`config.mk`:
```
export PLATFORM = asap7
export DESIGN_NAME = present_dec_loader
export DESIGN_NICKNAME = d
export VERILOG_FILES = /design/src/rtl/present_pkg.sv /design/src/rtl/nibble_shift_reg.sv /design/src/rtl/present_dec_loader.sv
export SDC_FILE = /design/constraint.sdc
export NUM_CORES = 1
export LEC_CHECK = 0
export BUFFER_PORTS_ARGS = -buffer_cell BUFx2_ASAP7_75t_R
export CORE_MARGIN = 1.2
export CORE_UTILIZATION = 49
export CORNER = BC
export DETAILED_ROUTE_END_ITERATION = 8
export GPL_ROUTABILITY_DRIVEN = 0
export PLACE_DENSITY = 0.84
export SYNTH_ARGS = -nofsm -noshare
export SYNTH_HDL_FRONTEND = slang
export SYNTH_SLANG_ARGS = --single-unit
export TNS_END_PERCENT = 5
```
`constraint.sdc`:
```
# times in ps, capacitances in fF
create_clock -name clk -period 160 [get_ports clk]
set_input_delay 32 -clock clk [delete_from_list [all_inputs] [get_ports clk]]
set_output_delay 32 -clock clk [all_outputs]
set_load 0.5 [all_outputs]
```
`src/rtl/present_pkg.sv`:
```
// Shared widths and state encoding for the PRESENT decipher front end.
// No ports; imported by present_dec_loader and nibble_shift_reg.
package present_pkg;

  localparam int NIBBLE_W      = 4;
  localparam int BLOCK_W       = 16;
  localparam int KEY_W         = 20;
  localparam int BLOCK_NIBBLES = 4;
  localparam int KEY_NIBBLES   = 5;

  typedef enum logic [1:0] {
    LOAD   = 2'd0,
    SETTLE = 2'd1,
    HOLD   = 2'd2
  } state_t;

endpackage

```
`src/rtl/nibble_shift_reg.sv`:
```
// Nibble-wide shift register, MSB-first: each enabled edge moves the contents
// up by one nibble and inserts the new nibble at the bottom.
// Ports:
//   clk, rst_n  clock, async active-low reset (clears contents)
//   shift_en    shift in nibble this edge
//   nibble      incoming nibble
//   q           current register contents
module nibble_shift_reg
  import present_pkg::*;
#(
  parameter int WIDTH = 16
) (
  input  logic                clk,
  input  logic                rst_n,
  input  logic                shift_en,
  input  logic [NIBBLE_W-1:0] nibble,
  output logic [WIDTH-1:0]    q
);

  always_ff @(posedge clk or negedge rst_n) begin
    if (!rst_n) begin
      q <= '0;
    end else if (shift_en) begin
      q <= {q[WIDTH-NIBBLE_W-1:0], nibble};
    end
  end

endmodule

```
`src/rtl/present_dec_loader.sv`:
```
// Sequential front end for a combinational PRESENT decipher: assembles the
// key and ciphertext from nibble streams, holds them on the decipher inputs,
// waits SETTLE_CYCLES, then captures the plaintext for a valid/ready consumer.
//
// state  | meaning
// LOAD   | accepting key / ciphertext nibbles
// SETTLE | decipher inputs frozen, counting down the settle window
// HOLD   | plaintext captured, waiting for out_ready
//
// Ports:
//   clk, rst_n                       clock, async active-low reset
//   in_valid/in_ready/in_is_key/in_nibble  nibble input stream
//   dec_key, dec_ctext               to decipher datapath
//   dec_ptext                        from decipher datapath
//   out_valid/out_ready/out_ptext    result handshake
//   key_valid                        a full key is loaded
module present_dec_loader
  import present_pkg::*;
#(
  parameter int SETTLE_CYCLES = 2
) (
  input  logic                clk,
  input  logic                rst_n,
  input  logic                in_valid,
  output logic                in_ready,
  input  logic                in_is_key,
  input  logic [NIBBLE_W-1:0] in_nibble,
  output logic [KEY_W-1:0]    dec_key,
  output logic [BLOCK_W-1:0]  dec_ctext,
  input  logic [BLOCK_W-1:0]  dec_ptext,
  output logic                out_valid,
  input  logic                out_ready,
  output logic [BLOCK_W-1:0]  out_ptext,
  output logic                key_valid
);

  localparam int CNT_W = $clog2(SETTLE_CYCLES + 1);

  state_t           state;
  logic [2:0]       key_cnt;
  logic [2:0]       ct_cnt;
  logic [CNT_W-1:0] settle_cnt;
  logic             accept;
  logic             key_shift;
  logic             ct_shift;

  // Handshake outputs depend on registered state only.
  assign in_ready  = (state == LOAD);
  assign out_valid = (state == HOLD);

  assign accept    = in_valid & in_ready;
  assign key_shift = accept & in_is_key;
  // Ciphertext without a loaded key is accepted but dropped.
  assign ct_shift  = accept & ~in_is_key & key_valid;

  nibble_shift_reg #(.WIDTH(KEY_W)) u_key_sr (
    .clk      (clk),
    .rst_n    (rst_n),
    .shift_en (key_shift),
    .nibble   (in_nibble),
    .q        (dec_key)
  );

  nibble_shift_reg #(.WIDTH(BLOCK_W)) u_ctext_sr (
    .clk      (clk),
    .rst_n    (rst_n),
    .shift_en (ct_shift),
    .nibble   (in_nibble),
    .q        (dec_ctext)
  );

  always_ff @(posedge clk or negedge rst_n) begin
    if (!rst_n) begin
      state      <= LOAD;
      key_cnt    <= '0;
      ct_cnt     <= '0;
      settle_cnt <= '0;
      key_valid  <= 1'b0;
      out_ptext  <= '0;
    end else begin
      case (state)
        LOAD: begin
          if (key_shift) begin
            // A key nibble abandons any partially loaded block.
            ct_cnt <= '0;
            if (key_cnt == 3'd0) key_valid <= 1'b0;
            if (key_cnt == 3'(KEY_NIBBLES - 1)) begin
              key_cnt   <= '0;
              key_valid <= 1'b1;
            end else begin
              key_cnt <= key_cnt + 3'd1;
            end
          end else if (ct_shift) begin
            if (ct_cnt == 3'(BLOCK_NIBBLES - 1)) begin
              ct_cnt     <= '0;
              settle_cnt <= CNT_W'(SETTLE_CYCLES - 1);
              state      <= SETTLE;
            end else begin
              ct_cnt <= ct_cnt + 3'd1;
            end
          end
        end
        SETTLE: begin
          if (settle_cnt == '0) begin
            out_ptext <= dec_ptext;
            state     <= HOLD;
          end else begin
            settle_cnt <= settle_cnt - CNT_W'(1);
          end
        end
        HOLD: begin
          if (out_ready) state <= LOAD;
        end
        default: state <= LOAD;
      endcase
    end
  end

endmodule

```
`asap7_excerpts/config.mk`:
```
# From asap7/config.mk (excerpt)
# The design's config.mk overrides what is set with ?=.
export DONT_USE_CELLS          = *x1p*_ASAP7* *xp*_ASAP7*
export DONT_USE_CELLS          += SDF* ICG*
export IO_PLACER_H             ?= M4
export IO_PLACER_V             ?= M5
export MIN_ROUTING_LAYER       ?= M2
export MIN_CLK_ROUTING_LAYER   ?= M4
export MAX_ROUTING_LAYER       ?= M7
```
`asap7_excerpts/tech.lef`:
```
# From asap7/lef/asap7_tech_1x_201209.lef (excerpt)
LAYER M2
  TYPE ROUTING ;
  DIRECTION HORIZONTAL ;
  WIDTH 0.018 ;
  PITCH 0.045 0.036 ;
END M2
LAYER M3
  TYPE ROUTING ;
  DIRECTION VERTICAL ;
  PITCH 0.036 ;
  WIDTH 0.018 ;
END M3
LAYER M4
  TYPE ROUTING ;
  DIRECTION HORIZONTAL ;
  PITCH 0.048 ;
  WIDTH 0.024 ;
END M4
LAYER M5
  TYPE ROUTING ;
  DIRECTION VERTICAL ;
  PITCH 0.048 ;
  WIDTH 0.024 ;
END M5
LAYER M6
  TYPE ROUTING ;
  DIRECTION HORIZONTAL ;
  PITCH 0.064 ;
  WIDTH 0.032 ;
END M6
LAYER M7
  TYPE ROUTING ;
  DIRECTION VERTICAL ;
  PITCH 0.064 ;
  WIDTH 0.032 ;
  TYPE ROUTING ;
  DIRECTION VERTICAL ;
END M7
# From asap7/lef/asap7sc7p5t_28_R_1x_220121a.lef (excerpt)
SITE asap7sc7p5t
  CLASS CORE ;
  SIZE 0.054 BY 0.270 ;
END asap7sc7p5t
```
`asap7_excerpts/setRC.tcl`:
```
# From asap7/setRC.tcl (excerpt)
# kohm/um and fF/um, for estimates until the routed wires are extracted.
set_layer_rc -layer M2 -resistance 4.62311E-02 -capacitance 1.84542E-01
set_layer_rc -layer M3 -resistance 3.63251E-02 -capacitance 1.53955E-01
set_layer_rc -layer M4 -resistance 2.03083E-02 -capacitance 1.89434E-01
set_layer_rc -layer M5 -resistance 1.93005E-02 -capacitance 1.71593E-01
set_layer_rc -layer M6 -resistance 1.18619E-02 -capacitance 1.76146E-01
set_layer_rc -layer M7 -resistance 1.25311E-02 -capacitance 1.47030E-01
set_wire_rc -signal -resistance 3.23151E-02 -capacitance 1.73323E-01
set_wire_rc -clock -resistance 5.13971E-02 -capacitance 1.44549E-01
```
`asap7_excerpts/cells.lib`:
```
/* An excerpt, not the whole library; the values are those that the flow read. Cells: for some kinds
   of gate, the type with the most instances after synthesis of run 1. It also covers part of the
   worst setup path after layout of run 1. Some of that path's arcs have their delay table, with
   only the index points near the path's slews and loads. The other tables are samples, cut to their
   first index points. Units and nominal conditions, the same in each file, are given once. Other
   cells, attributes and tables are omitted. */
/* asap7/lib/NLDM/asap7sc7p5t_AO_RVT_FF_nldm_211120.lib.gz */
library (asap7sc7p5t_AO_RVT_FF_nldm_211120) {
  delay_model : table_lookup;
  capacitive_load_unit (1,ff);
  leakage_power_unit : "1pW";
  time_unit : "1ps";
  voltage_unit : "1V";
  nom_temperature : 0;
  nom_voltage : 0.77;
  operating_conditions (PVT_0P77V_0C) {
    process : 1;
    temperature : 0;
    voltage : 0.77;
  }
  cell (AO21x1_ASAP7_75t_R) {
    area : 0.08748;
    leakage_power () {
      value : 82.0151;
    }
    pin (Y) {
      direction : output;
      function : "(A1 * A2) + (B)";
    }
    pin (A1) {
      direction : input;
      capacitance : 0.620008;
      rise_capacitance : 0.620008;
      fall_capacitance : 0.611597;
    }
    pin (A2) {
      direction : input;
      capacitance : 0.634173;
      rise_capacitance : 0.634173;
      fall_capacitance : 0.634001;
    }
    pin (B) {
      direction : input;
      capacitance : 0.634463;
      rise_capacitance : 0.626818;
      fall_capacitance : 0.634463;
    }
  }
}
/* asap7/lib/NLDM/asap7sc7p5t_INVBUF_RVT_FF_nldm_220122.lib.gz */
library (asap7sc7p5t_INVBUF_RVT_FF_nldm_211120) {
  lu_table_template (delay_template_7x7_x1) {
    variable_1 : input_net_transition;
    variable_2 : total_output_net_capacitance;
  }
  cell (BUFx6f_ASAP7_75t_R) {
    area : 0.1458;
    pin (Y) {
      direction : output;
      function : "A";
      timing () {
        related_pin : "A";
        timing_sense : positive_unate;
        timing_type : combinational;
        cell_rise (delay_template_7x7_x1) {
          index_1 ("5, 10");
          index_2 ("2.88, 5.76");
          values ( \
            "11.1796, 12.8783", \
            "12.7552, 14.4453" \
          );
        }
        cell_fall (delay_template_7x7_x1) {
          index_1 ("10, 20, 40");
          index_2 ("2.88, 5.76");
          values ( \
            "13.3651, 14.9841", \
            "16.4406, 18.0847", \
            "20.8547, 22.59" \
          );
        }
      }
    }
    pin (A) {
      direction : input;
      capacitance : 1.33316;
      rise_capacitance : 1.33316;
      fall_capacitance : 1.32962;
    }
  }
  cell (INVx1_ASAP7_75t_R) {
    area : 0.04374;
    leakage_power () {
      value : 32.6162;
    }
    pin (Y) {
      direction : output;
      function : "!A";
    }
    pin (A) {
      direction : input;
      capacitance : 0.683716;
      rise_capacitance : 0.683678;
      fall_capacitance : 0.683716;
    }
  }
  cell (INVx4_ASAP7_75t_R) {
    area : 0.08748;
    pin (Y) {
      direction : output;
      function : "!A";
      timing () {
        related_pin : "A";
        timing_sense : negative_unate;
        timing_type : combinational;
        cell_rise (delay_template_7x7_x1) {
          index_1 ("5, 10");
          index_2 ("2.88, 5.76, 11.52");
          values ( \
            "4.96715, 6.92982, 10.8259", \
            "6.37304, 8.66203, 12.5825" \
          );
        }
      }
    }
    pin (A) {
      direction : input;
      capacitance : 2.5933;
      rise_capacitance : 2.5933;
      fall_capacitance : 2.58961;
    }
  }
}
/* asap7/lib/NLDM/asap7sc7p5t_OA_RVT_FF_nldm_211120.lib.gz */
library (asap7sc7p5t_OA_RVT_FF_nldm_211120) {
  cell (OA21x2_ASAP7_75t_R) {
    area : 0.10206;
    leakage_power () {
      value : 118.393;
    }
    pin (Y) {
      direction : output;
      function : "(A1 * B) + (A2 * B)";
    }
    pin (A1) {
      direction : input;
      capacitance : 0.618357;
      rise_capacitance : 0.61012;
      fall_capacitance : 0.618357;
    }
    pin (A2) {
      direction : input;
      capacitance : 0.64849;
      rise_capacitance : 0.64849;
      fall_capacitance : 0.648421;
    }
    pin (B) {
      direction : input;
      capacitance : 0.636321;
      rise_capacitance : 0.636321;
      fall_capacitance : 0.629252;
    }
  }
}
/* asap7/lib/NLDM/asap7sc7p5t_SIMPLE_RVT_FF_nldm_211120.lib.gz */
library (asap7sc7p5t_SIMPLE_RVT_FF_nldm_250407) {
  lu_table_template (delay_template_7x7) {
    variable_1 : input_net_transition;
    variable_2 : total_output_net_capacitance;
  }
  cell (AND2x4_ASAP7_75t_R) {
    area : 0.1458;
    pin (Y) {
      direction : output;
      function : "(A * B)";
      timing () {
        related_pin : "B";
        timing_sense : positive_unate;
        timing_type : combinational;
        cell_rise (delay_template_7x7) {
          index_1 ("5, 10");
          index_2 ("2.88, 5.76");
          values ( \
            "14.0492, 16.5452", \
            "15.5063, 17.9984" \
          );
        }
      }
    }
    pin (A) {
      direction : input;
      capacitance : 1.12829;
      rise_capacitance : 1.12829;
      fall_capacitance : 1.10568;
    }
    pin (B) {
      direction : input;
      capacitance : 1.0873;
      rise_capacitance : 1.08537;
      fall_capacitance : 1.0873;
    }
  }
  cell (AND4x1_ASAP7_75t_R) {
    area : 0.10206;
    cell_leakage_power : 60.849;
    leakage_power () {
      value : 60.849;
    }
    pin (Y) {
      direction : output;
      function : "(A * B * C * D)";
    }
    pin (A) {
      direction : input;
      capacitance : 0.65759;
      rise_capacitance : 0.656388;
      fall_capacitance : 0.65759;
    }
    pin (B) {
      direction : input;
      capacitance : 0.613859;
      rise_capacitance : 0.613859;
      fall_capacitance : 0.603316;
    }
    pin (C) {
      direction : input;
      capacitance : 0.612111;
      rise_capacitance : 0.612111;
      fall_capacitance : 0.600632;
    }
    pin (D) {
      direction : input;
      capacitance : 0.630056;
      rise_capacitance : 0.630056;
      fall_capacitance : 0.617848;
    }
  }
}
/* asap7/lib/NLDM/asap7sc7p5t_SEQ_RVT_FF_nldm_220123.lib */
library (asap7sc7p5t_SEQ_RVT_FF_nldm_220123) {
  lu_table_template (delay_template_7x7) {
    variable_1 : input_net_transition;
    variable_2 : total_output_net_capacitance;
  }
  power_lut_template (passive_power_template_7x1) {
    variable_1 : input_transition_time;
  }
  cell (DFFASRHQNx1_ASAP7_75t_R) {
    area : 0.37908;
    leakage_power () {
      value : 190.671;
    }
    pin (QN) {
      direction : output;
      function : "IQN";
      timing () {
        related_pin : "CLK";
        timing_sense : non_unate;
        timing_type : rising_edge;
        cell_fall (delay_template_7x7) {
          index_1 ("20, 40, 80");
          index_2 ("0.72, 1.44, 2.88");
          values ( \
            "40.8568, 44.7739, 51.0991", \
            "45.0069, 48.9207, 55.2367", \
            "50.5199, 54.4289, 60.7485" \
          );
        }
      }
    }
    pin (CLK) {
      direction : input;
      capacitance : 0.503152;
      rise_capacitance : 0.503152;
      fall_capacitance : 0.502958;
      internal_power () {
        when : "(!D * !RESETN * !SETN * !QN)";
        rise_power (passive_power_template_7x1) {
          index_1 ("5, 10, 20");
          values ( \
            "0.3345, 0.32966, 0.324972" \
          );
        }
      }
    }
    pin (D) {
      direction : input;
      capacitance : 0.623429;
      rise_capacitance : 0.623429;
      fall_capacitance : 0.620511;
    }
    pin (RESETN) {
      direction : input;
      capacitance : 0.802909;
      rise_capacitance : 0.802909;
      fall_capacitance : 0.800303;
    }
    pin (SETN) {
      direction : input;
      capacitance : 1.16446;
      rise_capacitance : 1.16211;
      fall_capacitance : 1.16446;
    }
    ff (IQN,IQNN) {
      clear : "!SETN";
      clocked_on : "CLK";
      next_state : "!D";
      preset : "!RESETN";
    }
  }
}
```
## After elaboration in Yosys (flattened, before gate mapping)

Index checks and enable logic that the tools add are counted.

- Reduce and logical (&&, ||, !) cells: 12
- Eq/ne operators: 10
- $add $sub $neg: 3
- Muxes and demuxes: 14
- Bitwise logic cells: 5

Operators by type and width:

| operator | number |
|---|---|
| 2-bit 2-to-1 mux | 6 |
| 3-bit 2-to-1 mux | 4 |
| 5-bit AND reduction | 2 |
| 3-bit by 1-bit adder with 3-bit output, second input constant | 2 |
| 2-bit by 1-bit inequality test with 1-bit output, second input constant | 3 |
| 2-bit inequality test, second input constant | 3 |
| 2-bit one-hot mux with 3 select lines | 1 |
| 2-bit AND reduction | 3 |
| 2-bit nonzero test | 3 |
| 1-bit AND | 4 |
| 2-bit zero test | 2 |
| 2-bit one-hot mux with 2 select lines | 1 |
| 3-bit by 2-bit equality test with 1-bit output, second input constant | 1 |
| 3-bit equality test, second input constant | 1 |
| 3-bit zero test | 1 |
| 3-bit AND reduction | 1 |
| 2-bit by 1-bit equality test with 1-bit output, second input constant | 1 |
| 2-bit equality test, second input constant | 1 |
| 1-bit 2-to-1 mux | 2 |
| 2-bit by 1-bit subtractor with 2-bit output, second input constant | 1 |
| 1-bit inverter | 1 |

- Bits in registers: 63
- Word-level logic and storage cells: 52

## Depth between registers and ports, before layout

Gate-level depths: netlist of run 1.

- Depth after elaboration: 7
- Depth in mapped cells: 5
- Mapped depth without buffers: 3

## By module

Synthesis of run 1 repeated with hierarchy kept, for this count alone.

- Cells, all modules: 279
- Area total of the unflattened synthesis: 42.413 um^2

By module, submodules not included:

| module | times used | cells an instance | area each (um^2) | sequential area each (um^2) |
|---|---|---|---|---|
| present_dec_loader | 1 | 125 | 19.202 | 10.235 |
| nibble_shift_reg at u_key_sr | 1 | 85 | 12.758 | 7.582 |
| nibble_shift_reg at u_ctext_sr | 1 | 69 | 10.454 | 6.065 |

## Least setup slack after synthesis of run 1

No wires, ideal clock.

- Kind: reg2reg
- Start point: register state[0]
- End point: register settle_cnt[0]
- Stages on the path, launching flop included: 5
- Setup slack: 0.0 ps
- Data required time: 145.3 ps
- Arrival time: 145.3 ps
- Buffers on the path: 1
- Cells stage by stage: DFFASRHQNx1 INVx1 BUFx3 AND3x1 OA31x2

- Longest elaborated chain between the ends: 6
- Elaborated cells between the ends (all ways): 13

RTL lines:

| what | line | source |
|---|---|---|
| start, declared | present_dec_loader.sv:39 | `state_t state;` |
| start signal, assigned | present_dec_loader.sv:74 | `state <= LOAD;` |
| start signal, assigned | present_dec_loader.sv:97 | `state <= SETTLE;` |
| start signal, assigned | present_dec_loader.sv:106 | `state <= HOLD;` |
| 2-bit zero test | present_dec_loader.sv:48, present_dec_loader.sv:81 |  |
| 1-bit AND | present_dec_loader.sv:51 | `assign accept = in_valid & in_ready;` |
| 1-bit AND (2 in series) | present_dec_loader.sv:54 | `assign ct_shift = accept & ~in_is_key & key_valid;` |
| 2-bit by 1-bit inequality test with 1-bit output (no line) | - |  |
| 5-bit AND reduction (no line) | - |  |
| end signal, assigned | present_dec_loader.sv:96 | `settle_cnt <= CNT_W'(SETTLE_CYCLES - 1);` |
| end signal, assigned | present_dec_loader.sv:108 | `settle_cnt <= settle_cnt - CNT_W'(1);` |
| end, declared | present_dec_loader.sv:42 | `logic [CNT_W-1:0] settle_cnt;` |

Parallel ways exist; a longest one is shown, timed or not.
A chain may end at the register's enable or synchronous reset.

## Worst setup path in the final report of run 1

- Start point: register state[1]
- End point: output out_valid

- Longest elaborated chain between the ends: 1

RTL lines:

| what | line | source |
|---|---|---|
| 2-bit equality test | present_dec_loader.sv:49 | `assign out_valid = (state == HOLD);` |
| end, declared | present_dec_loader.sv:31 | `output logic out_valid,` |

No other way between the ends.

## The excerpt's cells in the synthesized netlist of run 1

Instances and area:

| cell type | number | area of all instances (um^2) |
|---|---|---|
| INVx1 | 64 | 2.799 |
| DFFASRHQNx1 | 63 | 23.882 |
| AO21x1 | 40 | 3.499 |
| OA21x2 | 28 | 2.858 |
| AND4x1 | 20 | 2.041 |
| BUFx6f | 2 | 0.292 |
| other types (21) | 67 | 6.707 |
| total | 284 | 42.078 |

## Slew, load and delay along the final worst setup path of run 1

Loads are pin plus wire capacitance. Wire resistance can move a delay away from a plain table lookup.

- Kind: reg2out
- Clock arrival at the launching flip-flop: 43.5 ps

Arc by arc:

| cell type | pins | edges | input wire delay (ps) | input transition (ps) | fanout | load capacitance (fF) | cell delay (ps) | arrival at the output (ps) |
|---|---|---|---|---|---|---|---|---|
| DFFASRHQNx1 | CLK to QN | rise to fall | 0.0 | 21.2 | 2 | 2.15 | 48.1 | 91.6 |
| BUFx6f | A to Y | fall to fall | 0.2 | 23.5 | 4 | 5.50 | 18.3 | 110.1 |
| INVx4 | A to Y | fall to rise | 1.0 | 9.5 | 2 | 2.21 | 5.6 | 116.8 |
| AND2x4 | B to Y | rise to rise | 0.3 | 6.4 | 2 | 2.00 | 13.6 | 130.7 |
| BUFx6f | A to Y | rise to rise | 0.2 | 6.9 | 1 | 0.85 | 10.6 | 141.5 |

- Arrival time: 141.6 ps
- Data required time: 128.0 ps
- Setup slack: -13.6 ps

==> impl_metrics.yaml, run 1 <==
outcome:
  status: "complete, but fails checks"
  violations: "negative setup slack"
clock_network:
  cts_tree: "done"
  htree_levels: 3
  cts_buffers: 9
  clock_path_buffers: 2
  cts_sinks: 63
  clock_latency_ps: 45
  path_clk_slew_ps: 22
  cts_root_buf: "BUFx2"
grt:
  grt_pass1_vias: 2954
  grt.overflow.total: 0
  grt_max_degree: 35
  track_usage_pct: 7.985
  grt_pass1_wl_um: 1398
worst_setup_path:
  critPathRequiredTime_ps: 128
  critPathMaxFanout: 4
  path_common_cell: "BUFx6f"
  cp-end-kind: "output pin"
  timing.critical_path.arrival_ps: 142
  critical_path.max_stage_delay_ps: 48
  path_cells: "BUFx6f > INVx4 > AND2x4 > BUFx6f"
  cp-start-kind: "flip-flop"
  crit_buf_inv: 3
  slowest_stage: "DFFASRHQNx1"
  crit_type: "flip-flop to output pin"
  r2r_setup_slack_ps: -12
  cp_top_family: "flip-flops"
sta:
  holdWs_ps: 3.965
  skew_ps: 4.506
  fin_crit_sh_pct: 108.5
  tns_ps: -257.0
  setup_viol: 43
  period_needed_ps: 173.6
  worst_slack_ps: -13.59
  fmax_mhz: 5761
  rsz0062_at_grt: "yes"
  slew_headroom_pct: 82.29
  max_slew.worst_pin.slew_ps: 56.67
  finalMaxSlewViolations: 0
  hold_viol_final: 0
synth:
  seq_area_frac_synth_pct: 56.76
  synth_seq_cells: 63
  synth_ff_type: "DFFASRHQNx1"
  yosysTopAreaCell: "DFFASRHQNx1"
  async_reset_ff_share_pct: 100.0
  synthCells: 284
  synth.top_cell.area_share_pct: 56.76
  yosysWarnings: 1
  yosys-top-cells-area: "DFFASRHQNx1, AO21x1, OA21x2, INVx1, AND4x1"
  yosys.cell_types.count: 27
  synthesis.area_um2: 42.08
  synth_area_per_cell_um2: 0.1482
place:
  io_buffers: 79
  place_inst: 489
  dp_hpwl_um: 625.4
routing:
  drtPass1Iterations: 3
  vias: 3131
  drc: 0
  postRouteAntennaNets: 0
  detail_route.wl_per_cell_um: 1.677
  drt-total-wl_um: 862
  vias_per_cell: 6.091
  drtIter0Drc: 109
final_layout:
  final_layout_size_suffix_gt1_share_pct: 36.61
  post-route-util_pct: 68.02
  finalNonFillerCells: 514
  diodes: 0
  layout.nets: 470
  area_growth_pct: 32.22
hold_path:
  hp-class: "input port to async pin"
floorplan:
  rows: 33
  initial_core_util_pct: 51.44
  coreArea_um2: 81.79
  die_width_um: 11.67
  ios: 80
  dieArea_um2: 136.1
  dieHeight_um: 11.67
pwr:
  p_per_area_nw_per_um2: 48440
  ir_worst_vdd_v: 0.01168
  power_w: 0.002695
  p_leak_nw: 27.66
job:
  cap_violations: 0
[power breakdown]
| group | internal (W) | switching, W |
|---|---|---|
| clock | 0.000194 | 0.000209 |
| combinational | 0.000634 | 0.000519 |
| sequential | 0.000979 | 0.000161 |
| total | 0.00181 | 0.000889 |
[sequential cells by signal, indices dropped and copies added, names as in the netlist]
register and flops:
out_ptext 16, ct_cnt 3, settle_cnt 2, u_key_sr.q 20, key_cnt 3, key_valid 1, u_ctext_sr.q 16, state 2
[layout make-up]
type                            instances  area [µm²]
Timing Repair Buffer                  103       8.777
Sequential cell                        63       23.88
Tie cell                               63       2.756
Fill cell                             421       26.16
Multi-Input combinational cell        141       13.97
Inverter                               64       2.872
Clock inverter                          2      0.1604
Clock buffer                           12       1.298
Tap cell                               66       1.925
[worst paths after layout]
check,depth (start not counted),endpoint,startpoint
max in group asynchronous,3,state[0],rst_n
hold / removal,3,u_key_sr.q[17],rst_n
setup / recovery,4,out_valid,state[1]
hold reg to reg,2,u_key_sr.q[17],u_key_sr.q[13]
min in group clk,3,state[1],out_ready
setup reg to reg,6,key_cnt[2],state[1]
[layout by cell type, fill, tap and decap left out, types with 9 or more instances in the layout]
cell type	instances
BUFx3	11
INVx1	62
NAND2x1	18
BUFx6f	10
DFFASRHQNx1	63
BUFx2	89
AND4x1	20
AND2x2	9
AO21x1	40
OA21x2	28
TIEHIx1	63
[synthesized netlist by cell type, types with 2 or more instances]
cell and instances:
NOR2x1 2, NAND2x1 19, BUFx2 7, AND4x1 20, OA21x2 28, AND3x1 7, BUFx3 5, INVx1 64
DFFASRHQNx1 63, AND2x2 10, OR3x1 2, OA211x2 2, BUFx6f 2, AO21x1 40
[per-stage QoR]
stage | setup WS (ps) | area (µm²)
floorplan | 3.778 | 44.80
global placement | 11.41 | 52.59
detailed placement | 9.610 | 52.59
CTS | -13.09 | 55.45
global route | -19.04 | 55.64
finish | -13.59 | 55.64
[timing repair]
item | 4_1_cts | 5_1_grt
setup buffers | 6 | 2
endpoints found under the setup margin | 3 | 49
endpoints found under the hold margin | 5 | 0
gates resized for setup | 15 | 1
pin swaps | 9 | 3
cloned | 1 | 0
hold buffers | 2 | 0
[worst register-to-register path, delay by kind of cell, from the launching register on]
| kind | cells | stage delay, ps |
|---|---|---|
| buffers and inverters | 3 | 49 |
| DFF | 1 | 48 |
| and+or+nand+nor | 2 | 47 |
| AOI/OAI and AO/OA | 1 | 16 |
[cells by family (layout without fill, tap and decap cells)]
group,Yosys count,count (layout),share of synthesized area (%)
xor gates and xnor gates,1,1,0.3812
AOI/OAI and AO/OA,76,76,17.78
DFF,63,63,56.76
and+or+nand+nor,64,64,14.76
other,1,63,0.1040
buffers and inverters,79,181,10.22
[metal layers]
| metal | vias up | global-route usage (%) | routed length, µm |
|---|---|---|---|
| M7 | - | 0 | 0 |
| M6 | 0 | 0 | 0 |
| M5 | 0 | 4.552 | 71 |
| M4 | 72 | 2.001 | 56 |
| M3 | 172 | 15.47 | 433 |
| M2 | 1719 | 17.37 | 300 |
| M1 | 1168 | - | - |
Power figures use the tool's default switching activity.
==> inputs of run 2 (changes only) <==
Settings changed: REMOVE_ABC_BUFFERS from default to 1.
==> run 2 against run 1 <==
The flow still finishes with violations (negative setup slack). Die area unchanged. Fmax shrank 1.2%. Via count rose by 1.4%. Sequential share of layout area about the same. Critical path depth is the same. Largest power group unchanged. Sequential power is essentially flat. Largest cell class unchanged. Global-route usage is essentially flat. Non-clock buffer count unchanged.
==> impl_metrics.yaml, run 2 (synthesized netlist as in run 1, its figures left out) <==
outcome:
  status: "complete, but fails checks"
  violations: "negative setup slack"
sta:
  skew_ps: 3.047
  finalMaxSlewViolations: 0
  tns_ps: -50.39
  hold_viol_final: 0
  max_slew.worst_pin.slew_ps: 55.92
  slew_headroom_pct: 82.52
  worst_slack_ps: -15.71
  fmax_mhz: 5691
  rsz0062_at_grt: "yes"
  fin_crit_sh_pct: 109.8
  setup_viol: 12
  period_needed_ps: 175.7
floorplan:
  rows: 33
  dieArea_um2: 136.1
  die_width_um: 11.67
  ios: 80
  dieHeight_um: 11.67
  coreArea_um2: 81.79
  initial_core_util_pct: 51.44
grt:
  grt_pass1_wl_um: 1417
  grt_max_degree: 28
  track_usage_pct: 7.987
  grt.overflow.total: 0
  grt_pass1_vias: 3030
routing:
  drtIter0Drc: 87
  postRouteAntennaNets: 0
  vias: 3175
  detail_route.wl_per_cell_um: 1.667
  drtPass1Iterations: 4
  vias_per_cell: 6.153
  drc: 0
  drt-total-wl_um: 860
final_layout:
  layout.nets: 470
  largest_reg_flops: 20
  top_regs: "u_key_sr.q: 20 flops, out_ptext: 16 flops, u_ctext_sr.q: 16 flops"
  final_common_cell: "BUFx2"
  final_cell_mix: "BUFx2, INVx1, DFFASRHQNx1, TIEHIx1, AO21x1"
  diodes: 0
  final_layout_size_suffix_gt1_share_pct: 36.89
  top_register: "u_key_sr.q"
  num-fill-cells: 439
  design_area_um2: 55.65
  area_growth_pct: 32.26
clock_network:
  clock_path_buffers: 2
  cts_buffers: 9
  htree_levels: 3
  cts_tree: "done"
  clock_latency_ps: 44
  cts_sinks: 63
  cts_root_buf: "BUFx2"
  path_clk_slew_ps: 22
place:
  post-place-ws_ps: 6.922
  postPlaceCellArea_um2: 52.52
  io_buffers: 79
  dp_hpwl_um: 620
worst_setup_path:
  timing.critical_path.arrival_ps: 144
  crit_type: "flip-flop to output pin"
  critPathRequiredTime_ps: 128
  r2r_setup_slack_ps: -9
  reg2reg_to: "key_cnt[2]"
  cp-end-kind: "output pin"
  r2r-start: "state[1]"
  startpoint: "state[1]"
  cp-start-kind: "flip-flop"
  crit_end: "out_valid"
  r2r_cells: 5
  critPathMaxFanout: 4
pwr:
  ir_worst_vdd_v: 0.01142
  p_leak_nw: 27.49
  p_per_area_nw_per_um2: 49080
  power_w: 0.002731
hold_path:
  hp-class: "input port to flip-flop"
job:
  cap_violations: 0
run 2: worst min-delay path by stage:
stage | slack (ps) | start | depth (start not counted) | end
after floorplan | 15 | rst_n | 0 | ct_cnt[0]
after global placement | 38 | rst_n | 1 | u_ctext_sr.q[9]
after detailed placement | 39 | rst_n | 1 | u_ctext_sr.q[9]
after CTS | 0.6 | rst_n | 2 | u_ctext_sr.q[9]
after global routing | 0.3 | out_ready | 3 | state[1]
final | 3 | out_ready | 3 | state[1]
run 2: layer usage:
| metal | wire [µm] | GRT usage [%] | part of all wire, % | up-vias |
|---|---|---|---|---|
| M6 | 0 | 0 | 0 | 0 |
| M2 | 293 | 17.45 | 34 | 1722 |
| M4 | 83 | 2.265 | 9.7 | 66 |
| M1 | - | - | - | 1170 |
| M3 | 430 | 15.69 | 50 | 217 |
| M5 | 53 | 3.885 | 6.2 | 0 |
| M7 | 0 | 0 | 0 | - |
run 2: through the flow:
stage | hold WS [ps] | util [%] | cells
final | 3.432 | 68.04 | 516
after global routing | 0.2858 | 68.04 | 516
after CTS | 0.5784 | 67.59 | 514
after detailed placement | 38.56 | 64.21 | 489
after global placement | 38.45 | 64.21 | 489
after floorplan | 15.10 | - | 331
run 2: final cells by class:
type | count | area (µm²) | share of cell area (%)
Clock buffer | 15 | 1.618 | 2.908
Sequential cell | 63 | 23.88 | 42.91
Inverter | 64 | 2.843 | 5.109
Tie cell | 63 | 2.756 | 4.952
Timing Repair Buffer | 103 | 8.544 | 15.35
Multi-Input combinational cell | 141 | 14.00 | 25.15
Tap cell | 66 | 1.925 | 3.458
Clock inverter | 1 | 0.08748 | 0.1572
run 2: repair_timing:
item / in CTS / in global routing
gates resized for setup: 10 / 4
cloned: 1 / 0
hold buffers: 1 / 1
setup endpoints to repair: 3 / 42
pin swaps: 2 / 3
endpoints found under the hold margin: 14 / 2
setup buffers: 8 / 1
run 2: worst max-delay path, cell delays in order, from the launching register on:
cell and delay [ps]:
DFFASRHQNx1 50, BUFx6f 19, INVx4 5, AND2x4 14
BUFx6f 11
run 2: report_power, final:
part           switching (W)  internal [W]
registers           0.000154      0.000979
clock network       0.000210      0.000234
logic               0.000521      0.000634
total               0.000885       0.00185
==> inputs of run 3 (changes only) <==
Settings changed: HOLD_SLACK_MARGIN from default to 8.0, REMOVE_ABC_BUFFERS 1 to default, TNS_END_PERCENT 5 to 20.
==> run 3 against run 2 <==
The run still ends with negative setup slack unresolved. Combinational power rose by 3%. Sequential share of layout area fell by 1.8 points. Core utilization is 3.0 points higher. Wire length rose by 6.6%. Setup slack improved by 2.0 ps. Total power up 0.23%. Via count rose by 3.9%. Die area unchanged. Sequential power about the same. First-iteration DRC count fell by 23%. Fmax grew 1.1%. Register-to-register slack improved by 4 ps. Highest routed layer unchanged.
==> impl_metrics.yaml, run 3 (synthesized netlist as in run 1, its figures left out) <==
job:
  cap_violations: 0
routing:
  wl_m2_um: 311
  wl_m4_um: 66
  drtIter0Drc: 67
  postRouteAntennaNets: 0
  drt-total-wl_um: 917
  detail_route.wl_per_cell_um: 1.695
  drc: 0
  vias_per_cell: 6.096
  vias: 3298
  drtPass1Iterations: 4
  wl_m3_um: 472
floorplan:
  initial_core_util_pct: 51.44
  ios: 80
  die_width_um: 11.67
  dieHeight_um: 11.67
  dieArea_um2: 136.1
  coreArea_um2: 81.79
  rows: 33
worst_setup_path:
  critPathMaxFanout: 4
  slowest_stage: "DFFASRHQNx1"
  cp_top_family: "flip-flops"
  timing.critical_path.arrival_ps: 142
  path_cells: "BUFx6f > INVx4 > AND2x4 > BUFx6f"
  path_common_cell: "BUFx6f"
  crit_buf_inv: 3
  crit_type: "flip-flop to output pin"
  cp-start-kind: "flip-flop"
  cp-end-kind: "output pin"
  critical_path.max_stage_delay_ps: 48
  critPathRequiredTime_ps: 128
final_layout:
  layout.nets: 497
  top_regs: "u_key_sr.q: 20 flops, out_ptext: 16 flops, u_ctext_sr.q: 16 flops"
  area_growth_pct: 38.08
  final_layout_size_suffix_gt1_share_pct: 40.63
  final_common_cell: "BUFx2"
  diodes: 0
  multi_input_area_um2: 14.11
  seqCellArea_um2: 23.88
  design_area_um2: 58.10
  top_register: "u_key_sr.q"
  final_cell_mix: "BUFx2, DFFASRHQNx1, TIEHIx1, INVx1, AO21x1"
  num-fill-cells: 399
  largest_reg_flops: 20
  post-route-util_pct: 71.03
pwr:
  p_leak_nw: 29.35
  p_per_area_nw_per_um2: 47120
  ir_worst_vdd_v: 0.01180
grt:
  m2_usage_pct: 17.68
  m4_usage_pct: 1.942
  grt_pass1_wl_um: 1462
  grt_pass1_vias: 3113
  top_usage_layer: "M2"
  grt_max_degree: 35
  track_usage_pct: 8.327
  grt.overflow.total: 0
  use_m3_pct: 16.82
sta:
  rsz0062_at_grt: "yes"
  worst_slack_ps: -13.75
  period_needed_ps: 173.7
  fmax_mhz: 5755
  max_slew.worst_pin.slew_ps: 60.41
  setup_viol: 8
  fin_crit_sh_pct: 108.6
  hold_viol_final: 0
  finalMaxSlewViolations: 0
  skew_ps: 4.340
  slew_headroom_pct: 81.12
place:
  dp_hpwl_um: 625.4
  postPlaceCellArea_um2: 52.59
  io_buffers: 79
clock_network:
  cts_tree: "done"
  clock_latency_ps: 45
  path_clk_slew_ps: 22
  htree_levels: 3
  cts_root_buf: "BUFx2"
  clock_path_buffers: 2
  cts_sinks: 63
  cts_buffers: 9
hold_path:
  hp-class: "input port to flip-flop"
outcome:
  violations: "negative setup slack"
  status: "complete, but fails checks"
## run 3: changes by cell type in the layout (fill, tap and decap cells not counted), moves of 2 or more
cell / change
INVx3: +2
BUFx12f: +2
BUFx2: +19
BUFx6f: +4
## run 3: report_power, final
part / internal [W] / switching (W) / total, W / leakage, nW
combinational: 0.000658 / 0.000530 / 0.00119 / 20.9
clock: 0.000194 / 0.000210 / 0.000404 / 1.11
sequential: 0.000979 / 0.000168 / 0.00115 / 7.31
total: 0.00183 / 0.000908 / 0.00274 / 29.3
## run 3: metrics by stage
step | setup TNS, ps | total power (W) | std cells | hold WS, ps | setup slack, ps
after floorplan | 0 | 0.001889 | 346 | 15.10 | 3.778
after CTS | -225.6 | 0.002712 | 533 | 8.499 | -13.09
after global placement | 0 | 0.002251 | 489 | 29.73 | 11.41
after detailed placement | 0 | 0.002273 | 489 | 29.00 | 9.610
after global routing | -81.12 | 0.002834 | 541 | 8.862 | -19.34
final | -37.90 | 0.002738 | 541 | 10.08 | -13.75
## run 3: worst paths after layout
path	cells after the start	from	to	slack (ps)
worst max register to register	5	state[1]	key_cnt[2]	-5
worst min register to register	2	u_key_sr.q[13]	u_key_sr.q[17]	46
worst min-delay path	3	in_nibble[0]	u_ctext_sr.q[0]	10
max in group asynchronous	4	rst_n	u_ctext_sr.q[4]	114
min in group asynchronous	4	rst_n	u_key_sr.q[17]	16
worst max-delay path	4	state[1]	out_valid	-14
## run 3: final cells by class
| cell class | instances | share of cell area, % |
|---|---|---|
| Sequential cell | 63 | 41.10 |
| Multi-Input combinational cell | 141 | 24.29 |
| Timing Repair Buffer | 130 | 19.10 |
| Inverter | 64 | 4.944 |
| Tie cell | 63 | 4.743 |
| Tap cell | 66 | 3.312 |
| Clock buffer | 12 | 2.233 |
| Clock inverter | 2 | 0.2760 |
## run 3: layer usage
metal  vias up  part of all wire, %
M7           -                    0
M5           0                  7.2
M4          73                  7.2
M1        1221                    -
M2        1786                   34
M6           0                    0
M3         218                   51
## run 3: what timing repair did
action | CTS | global route
pin swaps | 9 | 1
cloned | 1 | 4
endpoints found under the setup margin | 3 | 49
hold endpoints to repair | 83 | 0
resized for setup | 15 | 11
setup buffers | 6 | 5
hold buffers | 23 | 0
## run 3: worst min-delay path, stage by stage
cell	delay (ps)
BUFx2	12
AND3x1	11
AO21x1	12
